`src/rtl/cdb_arbiter_if.sv`:
```
// rtl/cdb_arbiter_if.sv - source handshakes and result-bus broadcast of the CDB arbiter
`ifndef ROB_WIDTH_BIT
`define ROB_WIDTH_BIT 4
`endif

interface cdb_arbiter_if #(
   parameter int ROB_ID_W = `ROB_WIDTH_BIT
);
   logic                rdy_in;
   logic                clear_all;

   logic                alu_valid;
   logic [31:0]         alu_value;
   logic [ROB_ID_W-1:0] alu_dest;
   logic [31:0]         alu_jalr_pc;
   logic                alu_ready;

   logic                lb_valid;
   logic [31:0]         lb_value;
   logic [ROB_ID_W-1:0] lb_dest;
   logic                lb_ready;

   logic                sb_valid;
   logic [ROB_ID_W-1:0] sb_dest;
   logic                sb_ready;

   logic                cdb_valid;
   logic [1:0]          cdb_src;
   logic [ROB_ID_W-1:0] cdb_dest;
   logic [31:0]         cdb_value;
   logic [31:0]         cdb_jalr_pc;

   modport slave (
      input  rdy_in, clear_all,
      input  alu_valid, alu_value, alu_dest, alu_jalr_pc,
      input  lb_valid, lb_value, lb_dest,
      input  sb_valid, sb_dest,
      output alu_ready, lb_ready, sb_ready,
      output cdb_valid, cdb_src, cdb_dest, cdb_value, cdb_jalr_pc
   );

   modport master (
      output rdy_in, clear_all,
      output alu_valid, alu_value, alu_dest, alu_jalr_pc,
      output lb_valid, lb_value, lb_dest,
      output sb_valid, sb_dest,
      input  alu_ready, lb_ready, sb_ready,
      input  cdb_valid, cdb_src, cdb_dest, cdb_value, cdb_jalr_pc
   );
endinterface

```
`src/rtl/cdb_arbiter.sv`:
```
// rtl/cdb_arbiter.sv - round-robin result-bus arbiter, one holding slot per ALU/LB/SB source
`ifndef ROB_WIDTH_BIT
`define ROB_WIDTH_BIT 4
`endif

module cdb_arbiter #(
   parameter int ROB_ID_W = `ROB_WIDTH_BIT
) (
   input  logic           clk_in,
   input  logic           rst_in,
   cdb_arbiter_if.slave   bus
);
   localparam logic [1:0] SRC_ALU = 2'd0;
   localparam logic [1:0] SRC_SB  = 2'd2;

   logic [2:0]                full_q, full_d;
   logic [2:0][ROB_ID_W-1:0]  dest_q, dest_d;
   logic [1:0][31:0]          value_q, value_d;
   logic [31:0]               jalr_q, jalr_d;
   logic [1:0]                rr_q, rr_d;

   logic                      cdb_valid_q, cdb_valid_d;
   logic [1:0]                cdb_src_q, cdb_src_d;
   logic [ROB_ID_W-1:0]       cdb_dest_q, cdb_dest_d;
   logic [31:0]               cdb_value_q, cdb_value_d;
   logic [31:0]               cdb_jalr_q, cdb_jalr_d;

   logic                      gnt_any;
   logic [1:0]                gnt_idx;
   logic [1:0]                scan_idx;
   logic [2:0]                gnt;
   logic [2:0]                ready;
   logic [2:0]                accept;

   function automatic logic [1:0] inc3(input logic [1:0] i);
      return (i == 2'd2) ? 2'd0 : i + 2'd1;
   endfunction

   always_comb begin
      gnt_any  = 1'b0;
      gnt_idx  = rr_q;
      scan_idx = rr_q;
      for (int k = 0; k < 3; k++) begin
         if (!gnt_any && full_q[scan_idx]) begin
            gnt_any = 1'b1;
            gnt_idx = scan_idx;
         end
         scan_idx = inc3(scan_idx);
      end
      gnt = gnt_any ? (3'b001 << gnt_idx) : 3'b000;
   end

   // A granted slot drains this edge, so it may be refilled in the same cycle.
   assign ready  = {3{bus.rdy_in & ~bus.clear_all & ~rst_in}} & (~full_q | gnt);
   assign accept = {bus.sb_valid, bus.lb_valid, bus.alu_valid} & ready;

   always_comb begin
      full_d      = full_q;
      dest_d      = dest_q;
      value_d     = value_q;
      jalr_d      = jalr_q;
      rr_d        = rr_q;
      cdb_valid_d = cdb_valid_q;
      cdb_src_d   = cdb_src_q;
      cdb_dest_d  = cdb_dest_q;
      cdb_value_d = cdb_value_q;
      cdb_jalr_d  = cdb_jalr_q;

      if (bus.rdy_in) begin
         if (bus.clear_all) begin
            full_d      = 3'b000;
            cdb_valid_d = 1'b0;
            rr_d        = 2'd0;
         end else begin
            cdb_valid_d = gnt_any;
            if (gnt_any) begin
               cdb_src_d         = gnt_idx;
               cdb_dest_d        = dest_q[gnt_idx];
               cdb_value_d       = (gnt_idx == SRC_SB) ? 32'd0 : value_q[gnt_idx[0]];
               cdb_jalr_d        = (gnt_idx == SRC_ALU) ? jalr_q : 32'd0;
               full_d[gnt_idx]   = 1'b0;
               rr_d              = inc3(gnt_idx);
            end
            if (accept[0]) begin
               full_d[0]  = 1'b1;
               dest_d[0]  = bus.alu_dest;
               value_d[0] = bus.alu_value;
               jalr_d     = bus.alu_jalr_pc;
            end
            if (accept[1]) begin
               full_d[1]  = 1'b1;
               dest_d[1]  = bus.lb_dest;
               value_d[1] = bus.lb_value;
            end
            if (accept[2]) begin
               full_d[2]  = 1'b1;
               dest_d[2]  = bus.sb_dest;
            end
         end
      end
   end

   always_ff @(posedge clk_in or posedge rst_in) begin
      if (rst_in) begin
         full_q      <= '0;
         dest_q      <= '0;
         value_q     <= '0;
         jalr_q      <= '0;
         rr_q        <= '0;
         cdb_valid_q <= 1'b0;
         cdb_src_q   <= '0;
         cdb_dest_q  <= '0;
         cdb_value_q <= '0;
         cdb_jalr_q  <= '0;
      end else begin
         full_q      <= full_d;
         dest_q      <= dest_d;
         value_q     <= value_d;
         jalr_q      <= jalr_d;
         rr_q        <= rr_d;
         cdb_valid_q <= cdb_valid_d;
         cdb_src_q   <= cdb_src_d;
         cdb_dest_q  <= cdb_dest_d;
         cdb_value_q <= cdb_value_d;
         cdb_jalr_q  <= cdb_jalr_d;
      end
   end

   assign bus.alu_ready   = ready[0];
   assign bus.lb_ready    = ready[1];
   assign bus.sb_ready    = ready[2];
   assign bus.cdb_valid   = cdb_valid_q;
   assign bus.cdb_src     = cdb_src_q;
   assign bus.cdb_dest    = cdb_dest_q;
   assign bus.cdb_value   = cdb_value_q;
   assign bus.cdb_jalr_pc = cdb_jalr_q;
endmodule

```
`src/flat_wrapper.sv`:
```
// flat-port wrapper written by rule: the top's interface ports become plain ports
module cdb_arbiter_flat 
#(
   parameter int ROB_ID_W = `ROB_WIDTH_BIT
)
  (clk_in, rst_in, bus_rdy_in, bus_clear_all, bus_alu_valid, bus_alu_value, bus_alu_dest, bus_alu_jalr_pc, bus_lb_valid, bus_lb_value, bus_lb_dest, bus_sb_valid, bus_sb_dest, bus_alu_ready, bus_lb_ready, bus_sb_ready, bus_cdb_valid, bus_cdb_src, bus_cdb_dest, bus_cdb_value, bus_cdb_jalr_pc);
  cdb_arbiter_if #(.ROB_ID_W(ROB_ID_W)) bus_i ();
  input  logic clk_in;
  input  logic rst_in;
  input wire logic [$bits(bus_i.rdy_in)-1:0] bus_rdy_in;
  input wire logic [$bits(bus_i.clear_all)-1:0] bus_clear_all;
  input wire logic [$bits(bus_i.alu_valid)-1:0] bus_alu_valid;
  input wire logic [$bits(bus_i.alu_value)-1:0] bus_alu_value;
  input wire logic [$bits(bus_i.alu_dest)-1:0] bus_alu_dest;
  input wire logic [$bits(bus_i.alu_jalr_pc)-1:0] bus_alu_jalr_pc;
  input wire logic [$bits(bus_i.lb_valid)-1:0] bus_lb_valid;
  input wire logic [$bits(bus_i.lb_value)-1:0] bus_lb_value;
  input wire logic [$bits(bus_i.lb_dest)-1:0] bus_lb_dest;
  input wire logic [$bits(bus_i.sb_valid)-1:0] bus_sb_valid;
  input wire logic [$bits(bus_i.sb_dest)-1:0] bus_sb_dest;
  output wire logic [$bits(bus_i.alu_ready)-1:0] bus_alu_ready;
  output wire logic [$bits(bus_i.lb_ready)-1:0] bus_lb_ready;
  output wire logic [$bits(bus_i.sb_ready)-1:0] bus_sb_ready;
  output wire logic [$bits(bus_i.cdb_valid)-1:0] bus_cdb_valid;
  output wire logic [$bits(bus_i.cdb_src)-1:0] bus_cdb_src;
  output wire logic [$bits(bus_i.cdb_dest)-1:0] bus_cdb_dest;
  output wire logic [$bits(bus_i.cdb_value)-1:0] bus_cdb_value;
  output wire logic [$bits(bus_i.cdb_jalr_pc)-1:0] bus_cdb_jalr_pc;
  assign bus_i.rdy_in = bus_rdy_in;
  assign bus_i.clear_all = bus_clear_all;
  assign bus_i.alu_valid = bus_alu_valid;
  assign bus_i.alu_value = bus_alu_value;
  assign bus_i.alu_dest = bus_alu_dest;
  assign bus_i.alu_jalr_pc = bus_alu_jalr_pc;
  assign bus_i.lb_valid = bus_lb_valid;
  assign bus_i.lb_value = bus_lb_value;
  assign bus_i.lb_dest = bus_lb_dest;
  assign bus_i.sb_valid = bus_sb_valid;
  assign bus_i.sb_dest = bus_sb_dest;
  assign bus_alu_ready = bus_i.alu_ready;
  assign bus_lb_ready = bus_i.lb_ready;
  assign bus_sb_ready = bus_i.sb_ready;
  assign bus_cdb_valid = bus_i.cdb_valid;
  assign bus_cdb_src = bus_i.cdb_src;
  assign bus_cdb_dest = bus_i.cdb_dest;
  assign bus_cdb_value = bus_i.cdb_value;
  assign bus_cdb_jalr_pc = bus_i.cdb_jalr_pc;
  cdb_arbiter #(.ROB_ID_W(ROB_ID_W)) u_core (.clk_in(clk_in), .rst_in(rst_in), .bus(bus_i));
endmodule
```
`config.mk`:
```
export PLATFORM = ihp-sg13g2
export DESIGN_NAME = cdb_arbiter_flat
export DESIGN_NICKNAME = d
export VERILOG_FILES = /design/src/rtl/cdb_arbiter_if.sv /design/src/rtl/cdb_arbiter.sv /design/src/flat_wrapper.sv
export SDC_FILE = /design/constraint.sdc
export NUM_CORES = 1
export LEC_CHECK = 0
export ABC_CLOCK_PERIOD_IN_PS = 4010
export BUFFER_PORTS_ARGS = -buffer_cell sg13g2_buf_2
export CORE_MARGIN = 20
export CORE_UTILIZATION = 50
export DETAILED_ROUTE_END_ITERATION = 16
export PLACE_DENSITY_LB_ADDON = 0.25
export SYNTH_ARGS = -nofsm -noshare
export SYNTH_HDL_FRONTEND = slang
export SYNTH_SLANG_ARGS = --single-unit
```
`constraint.sdc`:
```
create_clock -name clk_in -period 4.01 [get_ports clk_in]
set_clock_uncertainty 0.2 [all_clocks]
set_input_delay 0.2005 -clock clk_in [delete_from_list [all_inputs] [get_ports clk_in]]
set_output_delay 0.2005 -clock clk_in [all_outputs]
set_load 0.01 [all_outputs]
```
Word level (Yosys, flattened, before mapping). Index checks and enable logic that the tools add are counted.

Memories kept: 0. Logic and storage cells: 87. Memory bits (writable): 0. Bits in read-only memories: 0. Bits in latches: 0. Register bits after elaboration: 184. Bits of input ports: 115.

Equal/unequal tests: 3. Muxes and demuxes: 31. $add $sub $neg: 3. Shift operators: 1. Bitwise operators: 10. $mul: 0. Reduce and logical (&&, ||, !) cells: 18. Magnitude comparators: 6. Div/mod/pow operators: 0.

Operators by type and width (number): 32-bit two-way mux (4); 2-bit two-way mux (7); 2-bit by 3-bit less-than comparator with 1-bit output, second input constant (4); 3-bit AND reduction (4); 1-bit two-way mux (11); 3-bit AND (3); 3-bit two-way mux (3); 3-bit nonzero test (3); 4-bit binary-select mux with 2-bit select (1); 2-bit AND reduction (4); 2-bit by 1-bit adder with 2-bit output, second input constant (3); 1-bit binary-select mux with 2-bit select (3); 2-bit equality test, second input constant (3); 3-bit NOT (2); 4-bit two-way mux (1); 1-bit logical AND (3); 3-bit bitwise OR (1); 1-bit by 2-bit << shifter with 3-bit output, first input constant (1); 1-bit AND (2); 1-bit demux with 2-bit select (1); 2-bit by 1-bit >= comparator with 1-bit output, second input constant (1); 1-bit zero test (2); 2-bit zero test (1); 1-bit by 2-bit less-than comparator with 1-bit output, second input constant (1); 2 further kinds (3).

Longest topological paths before layout. Gate-level depths: netlist (run 1).

Depth after elaboration: 18. Gate-level depth with buffers: 9. Mapped depth without buffers: 5.

Least setup slack after synthesis (run 1). OpenSTA, ideal clock, no wires.

Kind: flip-flop to flip-flop. Start point: register u_core.rr_q[0]. End point: register u_core.dest_q[0] in the netlist's numbering. Arrival: 1152 ps. Setup slack: 2536 ps. Stages on the path, launching flop included: 9. Cells stage by stage: dfrbpq_1 -> buf_16 -> nand2b_2 -> a221oi_1 -> o21ai_1 -> nand2_1 -> buf_8 -> buf_8 -> mux2_1.

Cells in the longest elaborated chain, start to end: 15. Elaborated cells on any way between the ends: 27.

Ends and longest elaborated chain: start, declared (RTL line cdb_arbiter.sv:20) `logic [1:0] rr_q, rr_d;`; start signal, assigned (RTL line cdb_arbiter.sv:120) `rr_q <= rr_d;`; parallel branches: the longest is 10 deep, another holds 2-bit by 1-bit adder with 2-bit output; 3-bit two-way mux * (RTL line cdb_arbiter.sv:50) `gnt = gnt_any ? (3'b001 << gnt_idx) : 3'b000;`; 3-bit bitwise OR * (RTL line cdb_arbiter.sv:54) `assign ready = {3{bus.rdy_in & ~bus.clear_all & ~rst_in}} & (~full_q | gnt);`; 3-bit AND * (RTL line cdb_arbiter.sv:54); 3-bit AND * (RTL line cdb_arbiter.sv:55) `assign accept = {bus.sb_valid, bus.lb_valid, bus.alu_valid} & ready;`; 3-bit AND reduction (no source line) *; end signal, assigned (RTL line cdb_arbiter.sv:117) `dest_q <= dest_d;`; end, declared (RTL line cdb_arbiter.sv:17) `logic [2:0][ROB_ID_W-1:0] dest_q, dest_d;`.

Mark *: on every way between the ends. The select of a mux whose other input is x is not followed. A chain may end at the register's enable or synchronous reset.

Worst setup path after layout (run 1).
Start point: register u_core.full_q[2]. End point: register u_core.value_q[5] in the netlist's numbering.

Cells in the longest elaborated chain, start to end: 15. Elaborated cells on any way between the ends: 21.

Ends and longest elaborated chain: start, declared (RTL line cdb_arbiter.sv:16) `logic [2:0] full_q, full_d;`; start signal, assigned (RTL line cdb_arbiter.sv:116) `full_q <= full_d;`; 1-bit binary-select mux with 2-bit select (RTL line cdb_arbiter.sv:44) `if (!gnt_any && full_q[scan_idx]) begin`; 1-bit two-way mux (implied by the code) (RTL line cdb_arbiter.sv:44); 1-bit two-way mux (RTL line cdb_arbiter.sv:44); 1-bit zero test (RTL line cdb_arbiter.sv:44); 1-bit logical AND (RTL line cdb_arbiter.sv:44); 1-bit two-way mux (RTL line cdb_arbiter.sv:44); 1-bit zero test (RTL line cdb_arbiter.sv:44); 1-bit logical AND (RTL line cdb_arbiter.sv:44); 2-bit two-way mux (RTL line cdb_arbiter.sv:44); 1-bit by 2-bit << shifter with 3-bit output (RTL line cdb_arbiter.sv:50); 3-bit two-way mux * (RTL line cdb_arbiter.sv:50); 3-bit bitwise OR * (RTL line cdb_arbiter.sv:54); 3-bit AND * (RTL line cdb_arbiter.sv:54); 3-bit AND * (RTL line cdb_arbiter.sv:55); 3-bit AND reduction (no source line) *; end signal, assigned (RTL line cdb_arbiter.sv:118) `value_q <= value_d;`; end, declared (RTL line cdb_arbiter.sv:18) `logic [1:0][31:0] value_q, value_d;`.

Every way passes the cells marked *; elsewhere a longest branch is shown, timed or not. The select of a mux whose other input is x is not followed.

==> results of run 1 <==
layer usage:
metal / part of all wire (%) / wire, µm / global-route usage [%] / up-vias
Metal2: 55 / 16970 / 25.11 / 2750
Metal4: 2.8 / 862 / 0.4408 / 6
Metal5: 0.039 / 12 / 0 / -
Metal3: 42 / 13170 / 14.52 / 123
Metal1: - / - / - / 2935
Yosys cell counts:
master / n
and2_1: 40
nor4_1: 1
a21oi_2: 1
o21ai_1: 42
or2_1: 2
or2_2: 1
nand3b_1: 1
buf_4: 2
buf_2: 11
nor2_1: 5
and4_1: 1
a21o_1: 40
and3_1: 1
nor4_2: 1
nand2_1: 7
inv_1: 43
a22oi_1: 39
buf_1: 15
nand2b_2: 2
mux2_2: 5
dfrbpq_1: 184
mux2_1: 104
buf_16: 3
nand2b_1: 5
buf_8: 8
a221oi_1: 1
nand3_1: 1
nor2b_1: 3
a21oi_1: 10
nor2_2: 1
worst paths after layout:
path / to / cells past startpoint
min reg2reg: u_core.bus.cdb_value[22]$_DFFE_PP0P_ / 2
max in group asynchronous: u_core.bus.cdb_value[14]$_DFFE_PP0P_ / 6
min: u_core.full_q[0]$_DFFE_PP0P_ / 2
min in group clk_in: u_core.dest_q[8]$_DFFE_PP0P_ / 4
max: u_core.value_q[5]$_DFFE_PP0P_ / 8
max reg2reg: u_core.value_q[5]$_DFFE_PP0P_ / 8
power groups by stage:
stage | clock network (mW) | registers (mW) | logic [mW]
final | 1.76 | 3.46 | 0.964
after global routing | 1.85 | 3.51 | 1.06
after CTS | 1.77 | 3.46 | 0.969
after detailed placement | 0 | 3.48 | 0.887
after global placement | 0 | 3.46 | 0.866
after floorplan | 0 | 3.50 | 0.467
layout make-up:
cell class,instances,area [µm²],share of cell area [%]
Timing Repair Buffer,371,4059,21.42
Inverter,43,234.1,1.235
Clock buffer,49,1504,7.938
Multi-Input combinational cell,314,4093,21.60
Clock inverter,8,43.55,0.2298
Sequential cell,184,9014,47.57
sequential cells by signal, summed over array words and instances, names as in the netlist:
signal                  flops
u_core.rr_q                 2
u_core.bus.cdb_dest         4
u_core.bus.cdb_valid        1
u_core.full_q               3
u_core.value_q             64
u_core.jalr_q              32
u_core.bus.cdb_value       32
u_core.bus.cdb_src          2
u_core.dest_q              12
u_core.bus.cdb_jalr_pc     32
through the flow:
stage / cell area, µm² / std cells / total power, mW / setup slack (ns) / hold WS (ns)
final: 18950 / 969 / 6.180 / 1.706 / 0.02569
after global routing: 18950 / 969 / 6.412 / 1.562 / 0.02047
after CTS: 18950 / 969 / 6.205 / 1.702 / 0.01254
after detailed placement: 15550 / 799 / 4.365 / 1.720 / 0.08619
after global placement: 15550 / 799 / 4.330 / 1.880 / 0.08707
after floorplan: 13900 / 580 / 3.962 / 0.2781 / 0.08153
worst register-to-register path, stage delays in order, from the launching register on:
cell,delay (ns)
dfrbpq_1,0.26
inv_1,0.12
a221oi_1,0.30
o21ai_1,0.19
nand2_1,0.20
buf_1,0.18
buf_1,0.26
buf_1,0.25
mux2_1,0.21
cell families (layout without fill, tap and decap cells):
family	Yosys count	in the layout	share of synthesized area [%]
flops	184	184	64.84
compound gates	133	133	10.30
mux	109	109	14.29
buf+inv	82	471	5.729
simple gates	72	72	4.842
timing repair:
| item | in CTS | in global routing |
|---|---|---|
| hold endpoints to repair | 114 | 0 |
| hold buffers | 113 | 0 |
| endpoints found under the setup margin | 0 | 0 |
==> out/results.txt, run 1 <==
Clock Sinks: 184
Die X: 206.8 µm
vias after detailed routing: 5,814
unrepaired setup endpoints after global routing: false
Synth-to-Final Area Change: 36.28%
Mapped Area: 13,900 µm²
num rows: 43
H-tree depth: 5
Longest Clk Path Bufs: 3
Die Area: 42,750 µm²
Port Buffers: 188
final-report setup violation count: 0
hpwl dp: 22.48 mm
CTS resizes: 0
Least-Margin Pin Slew: 0.4578 ns
DRT Pass-1 Iters: 5
Wirelength per Cell: 32.00 µm
Post-Synthesis Cells: 580
Setup CP Type: reg2reg
max-fanout violation count: 1
most frequent cells in the layout: buf_2, dfrbpq_1, dlygate4sd3_1
most common cell after layout, fill and taps aside: buf_2
final WL: 31.01 mm
CP most frequent cell: buf_1
LEAKAGE: 688.8 nW
Detailed Route Iter0 Violations: 294
status: complete, but fails checks
WP data arrival: 2.35 ns
Final nets: 1,078
Clk network pwr share: 28.5%
largest net degree at the start of global routing: 17
Avg Synthesized Cell Area: 23.97 µm²
Synthesized Nets: 695
DRC: 0
Ports: 189
P_sw: 1.196 mW
cell taking the most area after synthesis: dfrbpq_1
Worst R2R Setup Slack: 1.71 ns
yosys warns: 1
Synth top area share: 64.84%
Die Span Y: 206.8 µm
Max VDD drop: 4.301 mV
Placer Congestion: 0.5584
Worst path top cell family by delay: buffers and inverters
minimum clock period: 2.304 ns
Critical Path RT: 4.06 ns
root buffer cell: buf_8
Reg-to-Reg Start: u_core.full_q[2]$_DFFE_PP0P_
Antenna diodes: 0
CTS tree: built
Worst Path Buf+Inv: 4
fin crit share: 57.46%
number of routed nets with antenna violations: 0
via/cell ratio: 6.000
CORE AREA: 27,070 µm²
CP max stage delay: 0.30 ns
tap cells: 0
Peak Freq: 0.4340 GHz
internal power: 4.984 mW
share of cells above drive strength 1: 25.59%
crit path max fanout: 8
Critical Path Source: u_core.full_q[2]$_DFFE_PP0P_
final core utilization: 69.99%
largest cells by area after synthesis: dfrbpq_1, mux2_1, a21o_1
GRT Resource Usage Total: 9.705%
CP endpoint kind: flop
number of synthesized register bits: 184
setup_tns: 0 ns
critical path cell sequence: inv_1 > a221oi_1 > o21ai_1 > nand2_1 > buf_1 > buf_1 > buf_1 > mux2_1
CP max-delay cell: a221oi_1
GRT overflow: 0
final hold violation count: 0
post-synth cell types: 30
failing checks: fanout limit
fin. max-slew vios: 0
Clk Latency, worst-skew pair: 0.37 ns
# Max-Cap Violations: 0
Reg power frac: 55.9%
Initial Utilization: 51.36%
critical path launch point type: flop
global-route wire length before repair: 46.90 mm
initial antenna violation count: 0
worst min-delay path class: in2async
Net Sw Frac: 19.35%
Worst-path clk slew: 0.03 ns
sequential share of the synthesized area: 64.84%
vias in the first global route: 6,342
Post-CTS Repair Setup Buffers: 0
Comb pwr share: 15.6%
Pwr Density: 326.2 nW/µm²
fillers: 1,130
Rel. slew slack: 81.74%
Num CTS Buffers: 49
Power figures use the tool's default switching activity.
==> run 2, diff against run 1 <==
--- a/config.mk
+++ b/config.mk
@@ -5,7 +5,7 @@
 export SDC_FILE = /design/constraint.sdc
 export NUM_CORES = 1
 export LEC_CHECK = 0
-export ABC_CLOCK_PERIOD_IN_PS = 4010
+export ABC_CLOCK_PERIOD_IN_PS = 2300
 export BUFFER_PORTS_ARGS = -buffer_cell sg13g2_buf_2
 export CORE_MARGIN = 20
 export CORE_UTILIZATION = 50
==> constraint.sdc (replaced) <==
create_clock -name clk_in -period 2.3 [get_ports clk_in]
set_clock_uncertainty 0.2 [all_clocks]
set_input_delay 0.115 -clock clk_in [delete_from_list [all_inputs] [get_ports clk_in]]
set_output_delay 0.115 -clock clk_in [all_outputs]
set_load 0.01 [all_outputs]
==> out/results.txt, run 2 (synthesis gave the netlist of run 1 again) <==
Ports: 189 (unchanged)
Biggest register: u_core.value_q
Worst Setup EP: u_core.dest_q[6]$_DFFE_PP0P_
initial antenna violation count: 0 (unchanged)
CP endpoint kind: flop
# Max-Cap Violations: 0 (unchanged)
crit path max fanout: 6 (-2)
Rel. slew slack: 88.94% (+7.2 points)
CP max-delay cell: dlygate4sd3_1
critical path cell sequence: dlygate4sd3_1 > buf_2 > nand2b_1 > nor2_2 > nand2_1 > dlygate4sd3_1 > a21oi_2 > mux2_1 > dlygate4sd3_1
setup_tns: 0 ns (unchanged)
hold slack final: 0.08840 ns (+0.06271 ns)
largest net degree at the start of global routing: 17 (unchanged)
final hold violation count: 0 (unchanged)
WL Metal4: 465 µm (-46%)
Initial Utilization: 51.36% (unchanged)
H-tree depth: 5 (unchanged)
Post-CTS Repair Setup Buffers: 0 (unchanged)
Least-Margin Pin Slew: 0.2772 ns (-0.1806 ns)
fin crit share: 93.57%
failing checks: fanout limit
status: complete, but fails checks
Detailed Route Iter0 Violations: 259 (-12%)
tap cells: 0 (unchanged)
number of routed nets with antenna violations: 0 (unchanged)
LEAKAGE: 688.4 nW (about the same)
Clk Latency, worst-skew pair: 0.37 ns (about the same)
vias in the first global route: 6,410 (+1.1%)
Worst R2R Setup Slack: 0.40 ns (-1.31 ns)
critical path launch point type: input port
Peak Freq: 0.4647 GHz
Clock Sinks: 184 (unchanged)
internal power: 8.712 mW (+75%)
Critical Path Source: bus_clear_all
Largest register FFs: 64 (unchanged)
final-report setup violation count: 0 (unchanged)
CTS tree: built
P_sw: 2.094 mW (+75%)
Reg-to-Reg End: u_core.value_q[4]$_DFFE_PP0P_
most frequent cells in the layout: buf_2, dfrbpq_1, dlygate4sd3_1
DRC: 0 (unchanged)
Num CTS Buffers: 49 (unchanged)
unrepaired setup endpoints after global routing: false
Final nets: 1,096 (+1.7%)
Die Span Y: 206.8 µm (unchanged)
vias after detailed routing: 5,840 (+0.45%)
Reg power frac: 55.8% (about the same)
minimum clock period: 2.152 ns
Metal2 wire length: 16.69 mm (-1.7%)
Net Sw Frac: 19.38% (+0.029 points)
Placer Congestion: 0.5645 (+1.1%)
CP max stage delay: 0.40 ns (+0.10 ns)
Antenna diodes: 0 (unchanged)
Wirelength per Cell: 31.16 µm (-2.6%)
share of cells above drive strength 1: 26.24% (+0.65 points)
worst min-delay path class: reg2reg
global-route wire length before repair: 46.48 mm (-0.90%)
Comb pwr share: 15.8% (+0.2 points)
Setup CP Type: in2reg
GRT Resource Usage Total: 9.671% (-0.034 points)
Die Area: 42,750 µm² (unchanged)
via/cell ratio: 5.917 (-1.4%)
num rows: 43 (unchanged)
Port Buffers: 188 (unchanged)
root buffer cell: buf_8
final WL: 30.76 mm (-0.83%)
Worst-path clk slew: 0.03 ns (about the same)
Reg-to-Reg Start: u_core.full_q[2]$_DFFE_PP0P_
WL Metal3: 13.60 mm (+3.3%)
Synth-to-Final Area Change: 37.82%
Clk network pwr share: 28.4% (about the same)
Die X: 206.8 µm (unchanged)
GRT overflow: 0 (unchanged)
CORE AREA: 27,070 µm² (unchanged)
Pwr Density: 563.9 nW/µm² (+73%)
most common cell after layout, fill and taps aside: buf_2
fin. max-slew vios: 0 (unchanged)
CP most frequent cell: dlygate4sd3_1
WP data arrival: 2.21 ns (-0.14 ns)
DRT Pass-1 Iters: 4 (-1)
reg2reg path depth: 7 (-1)
max-fanout violation count: 1 (unchanged)
hpwl dp: 22.12 mm (-1.6%)
fillers: 1,075 (-4.9%)
Longest Clk Path Bufs: 3 (unchanged)
Max VDD drop: 8.050 mV (+87%)
Critical Path RT: 2.35 ns (-1.71 ns)
-- run 2: cell type report --
| class | count | area, µm² | share of cell area (%) |
|---|---|---|---|
| Sequential cell | 184 | 9014 | 47.04 |
| Timing Repair Buffer | 389 | 4266 | 22.26 |
| Multi-Input combinational cell | 314 | 4099 | 21.39 |
| Clock buffer | 49 | 1504 | 7.850 |
| Inverter | 43 | 235.9 | 1.231 |
| Clock inverter | 8 | 43.55 | 0.2273 |
-- run 2: power by group through the flow --
stage / registers (mW) / logic, mW / clock network [mW]
after floorplan: 6.06 / 0.814 / 0
after global placement: 6.04 / 1.51 / 0
after detailed placement: 6.06 / 1.55 / 0
after CTS: 6.03 / 1.71 / 3.09
after global routing: 6.11 / 1.88 / 3.24
final: 6.03 / 1.71 / 3.07
-- run 2: repair_timing --
action | 4_1_cts | 5_1_grt
setup endpoints to repair | 0 | 7
hold buffers | 119 | 0
hold endpoints to repair | 132 | 0
gates resized for setup | 0 | 1
-- run 2: layer usage --
layer | GRT usage (%) | share of wire (%)
Metal2 | 24.57 | 54
Metal3 | 15.15 | 44
Metal4 | 0.02099 | 1.5
Metal5 | 0 | 0.0033
-- run 2: through the flow --
stage | power, mW | util (%) | cell area, µm² | instances | worst slack (ns)
after floorplan | 6.877 | - | 13910 | 580 | 0.1892
final | 10.81 | 70.78 | 19160 | 987 | 0.1478
after CTS | 10.83 | 70.76 | 19160 | 987 | 0.09175
after global placement | 7.549 | 57.86 | 15670 | 811 | 0.4681
after global routing | 11.23 | 70.78 | 19160 | 987 | 0.1178
after detailed placement | 7.609 | 57.86 | 15670 | 811 | 0.4175
-- run 2: worst max-delay path: cells and delay by family --
family          cells  cell delay [ns]
compound gates      1             0.16
buf+inv             4             1.24
mux                 1             0.20
simple gates        3             0.48
-- run 2: how the worst min path moves through the flow --
stage,endpoint,slack [ns],start,cells past startpoint
after floorplan,u_core.bus.cdb_valid$_DFFE_PP0P_,-0.004,bus_rdy_in,1
after global placement,u_core.bus.cdb_valid$_DFFE_PP0P_,0.08,u_core.bus.cdb_valid$_DFFE_PP0P_,2
after detailed placement,u_core.bus.cdb_valid$_DFFE_PP0P_,0.09,u_core.bus.cdb_valid$_DFFE_PP0P_,2
after CTS,u_core.value_q[41]$_DFFE_PP0P_,0.07,bus_lb_value[9],3
after global routing,u_core.value_q[30]$_DFFE_PP0P_,0.07,bus_alu_value[30],3
final,u_core.bus.cdb_valid$_DFFE_PP0P_,0.09,u_core.bus.cdb_valid$_DFFE_PP0P_,2
==> run 3, diff against run 2 <==
--- a/config.mk
+++ b/config.mk
@@ -11,6 +11,7 @@
 export CORE_UTILIZATION = 50
 export DETAILED_ROUTE_END_ITERATION = 16
 export PLACE_DENSITY_LB_ADDON = 0.25
+export RECOVER_POWER = 25
 export SYNTH_ARGS = -nofsm -noshare
 export SYNTH_HDL_FRONTEND = slang
 export SYNTH_SLANG_ARGS = --single-unit
==> out/results.txt, run 3 (synthesis gave the netlist of run 1 again) <==
status: complete, but fails checks
failing checks: fanout limit
CTS tree: built
Critical Path Source: bus_clear_all
Largest register FFs: 64 (unchanged)
Pwr Density: 562.2 nW/µm² (-0.31%)
final hold violation count: 0 (unchanged)
fin. max-slew vios: 0 (unchanged)
grt Metal2 use: 24.57% (unchanged)
share of cells above drive strength 1: 19.25% (-7.0 points)
DRC: 0 (unchanged)
Post-CTS Repair Setup Buffers: 0 (unchanged)
most frequent cells in the layout: dfrbpq_1, buf_1, buf_2
Max VDD drop: 7.947 mV (-1.3%)
hold slack final: 0.08790 ns (-0.0005025 ns)
Initial Utilization: 51.36% (unchanged)
Pwr Total: 10.70 mW (-0.96%)
Finished Cell Area: 19,040 µm² (-0.65%)
hpwl dp: 22.12 mm (unchanged)
max-fanout violation count: 1 (unchanged)
Setup CP Type: in2reg
Worst path top cell family by delay: buffers and inverters
critical path launch point type: input port
Clk Latency, worst-skew pair: 0.37 ns (about the same)
Detailed Route Iter0 Violations: 253 (-2.3%)
Wirelength per Cell: 31.04 µm (-0.39%)
Multi-input gate area: 4099 µm² (unchanged)
Metal3 GRT Util: 15.15% (unchanged)
crit path max fanout: 6 (unchanged)
Placer Congestion: 0.5645 (unchanged)
CORE AREA: 27,070 µm² (unchanged)
Critical Path RT: 2.35 ns (about the same)
num rows: 43 (unchanged)
Worst Path Buf+Inv: 4 (unchanged)
fin crit share: 93.15% (-0.42 points)
Worst-path clk slew: 0.03 ns (about the same)
GRT overflow: 0 (unchanged)
Peak Freq: 0.4668 GHz (+0.45%)
Ports: 189 (unchanged)
Longest Clk Path Bufs: 3 (unchanged)
worst min-delay path class: in2reg
# Max-Cap Violations: 0 (unchanged)
fillers: 1,121 (+4.3%)
most common cell after layout, fill and taps aside: dfrbpq_1
Reg-to-Reg Start: u_core.full_q[2]$_DFFE_PP0P_
FF/Latch Area: 9014 µm² (unchanged)
CP endpoint kind: flop
largest net degree at the start of global routing: 17 (unchanged)
Die X: 206.8 µm (unchanged)
Num CTS Buffers: 49 (unchanged)
WP data arrival: 2.20 ns (about the same)
Rel. slew slack: 88.96% (about the same)
Die Span Y: 206.8 µm (unchanged)
initial antenna violation count: 0 (unchanged)
tap cells: 0 (unchanged)
Synth-to-Final Area Change: 36.92%
root buffer cell: buf_8
critical path cell sequence: dlygate4sd3_1 > buf_2 > nand2b_1 > nor2_2 > nand2_1 > dlygate4sd3_1 > a21oi_2 > mux2_1 > dlygate4sd3_1
Biggest register: u_core.value_q
Antenna diodes: 0 (unchanged)
CP max-delay cell: dlygate4sd3_1
unrepaired setup endpoints after global routing: false
minimum clock period: 2.142 ns (-0.009707 ns)
CP max stage delay: 0.40 ns (about the same)
via/cell ratio: 5.889 (-0.48%)
vias in the first global route: 6,410 (unchanged)
Metal4 GRT Util: 0.02099% (unchanged)
DRT Pass-1 Iters: 4 (unchanged)
Least-Margin Pin Slew: 0.2768 ns (-0.0004609 ns)
setup_tns: 0 ns (unchanged)
min-delay src: bus_alu_valid
H-tree depth: 5 (unchanged)
vias after detailed routing: 5,812 (-0.48%)
LEAKAGE: 685.7 nW (-0.39%)
Port Buffers: 188 (unchanged)
final-report setup violation count: 0 (unchanged)
GR peak layer: Metal2
Final nets: 1,096 (unchanged)
placed cell area: 15,670 µm² (unchanged)
GRT Resource Usage Total: 9.671% (unchanged)
number of routed nets with antenna violations: 0 (unchanged)
Clock Sinks: 184 (unchanged)
final WL: 30.64 mm (-0.39%)
CP most frequent cell: dlygate4sd3_1
global-route wire length before repair: 46.48 mm (unchanged)
Die Area: 42,750 µm² (unchanged)
[run 3: worst paths after layout]
kind | slack (ns) | cells after the start | endpoint
min | 0.09 | 4 | u_core.jalr_q[21]$_DFFE_PP0P_
min in group asynchronous | 0.43 | 4 | u_core.value_q[32]$_DFFE_PP0P_
min reg2reg | 0.09 | 2 | u_core.bus.cdb_valid$_DFFE_PP0P_
max | 0.16 | 9 | u_core.dest_q[6]$_DFFE_PP0P_
max reg2reg | 0.40 | 7 | u_core.value_q[4]$_DFFE_PP0P_
max in group asynchronous | 0.79 | 7 | u_core.value_q[53]$_DFFE_PP0P_
[run 3: per-stage QoR]
step                      setup WS (ns)  util [%]  instances
after global placement           0.4681     57.86        811
final                            0.1576     70.32        987
after detailed placement         0.4175     57.86        811
after CTS                       0.09175     70.76        987
after floorplan                  0.1892         -        580
after global routing             0.1178     70.32        987
[run 3: layer usage]
metal   up-vias  wire length [µm]
Metal5        -                 0
Metal4        0               522
Metal1     2975                 -
Metal3       88             13470
Metal2     2749             16640
[run 3: worst min-delay path, delay by kind of cell]
kind                   cells  cell delay (ns)
multiplexers               1             0.16
buffers and inverters      1             0.06
AND/OR/NAND/NOR            2             0.29
[run 3: repair_timing]
item	4_1_cts	5_1_grt
setup endpoints to repair	0	7
hold buffers	119	0
gates resized for setup	0	1
hold endpoints to repair	132	0
[run 3: final cells by class]
class | instances | share of cell area [%]
clock inverter | 8 | 0.2287
sequential | 184 | 47.35
timing repair buffer | 389 | 21.76
inverter | 43 | 1.230
clock buffer | 49 | 7.901
multi-input combinational | 314 | 21.53
[run 3: where the power goes]
group	total (mW)	switching [mW]	internal [mW]
Combinational	1.62	0.738	0.877
Sequential	6.02	0.355	5.67
Clock	3.06	0.991	2.07
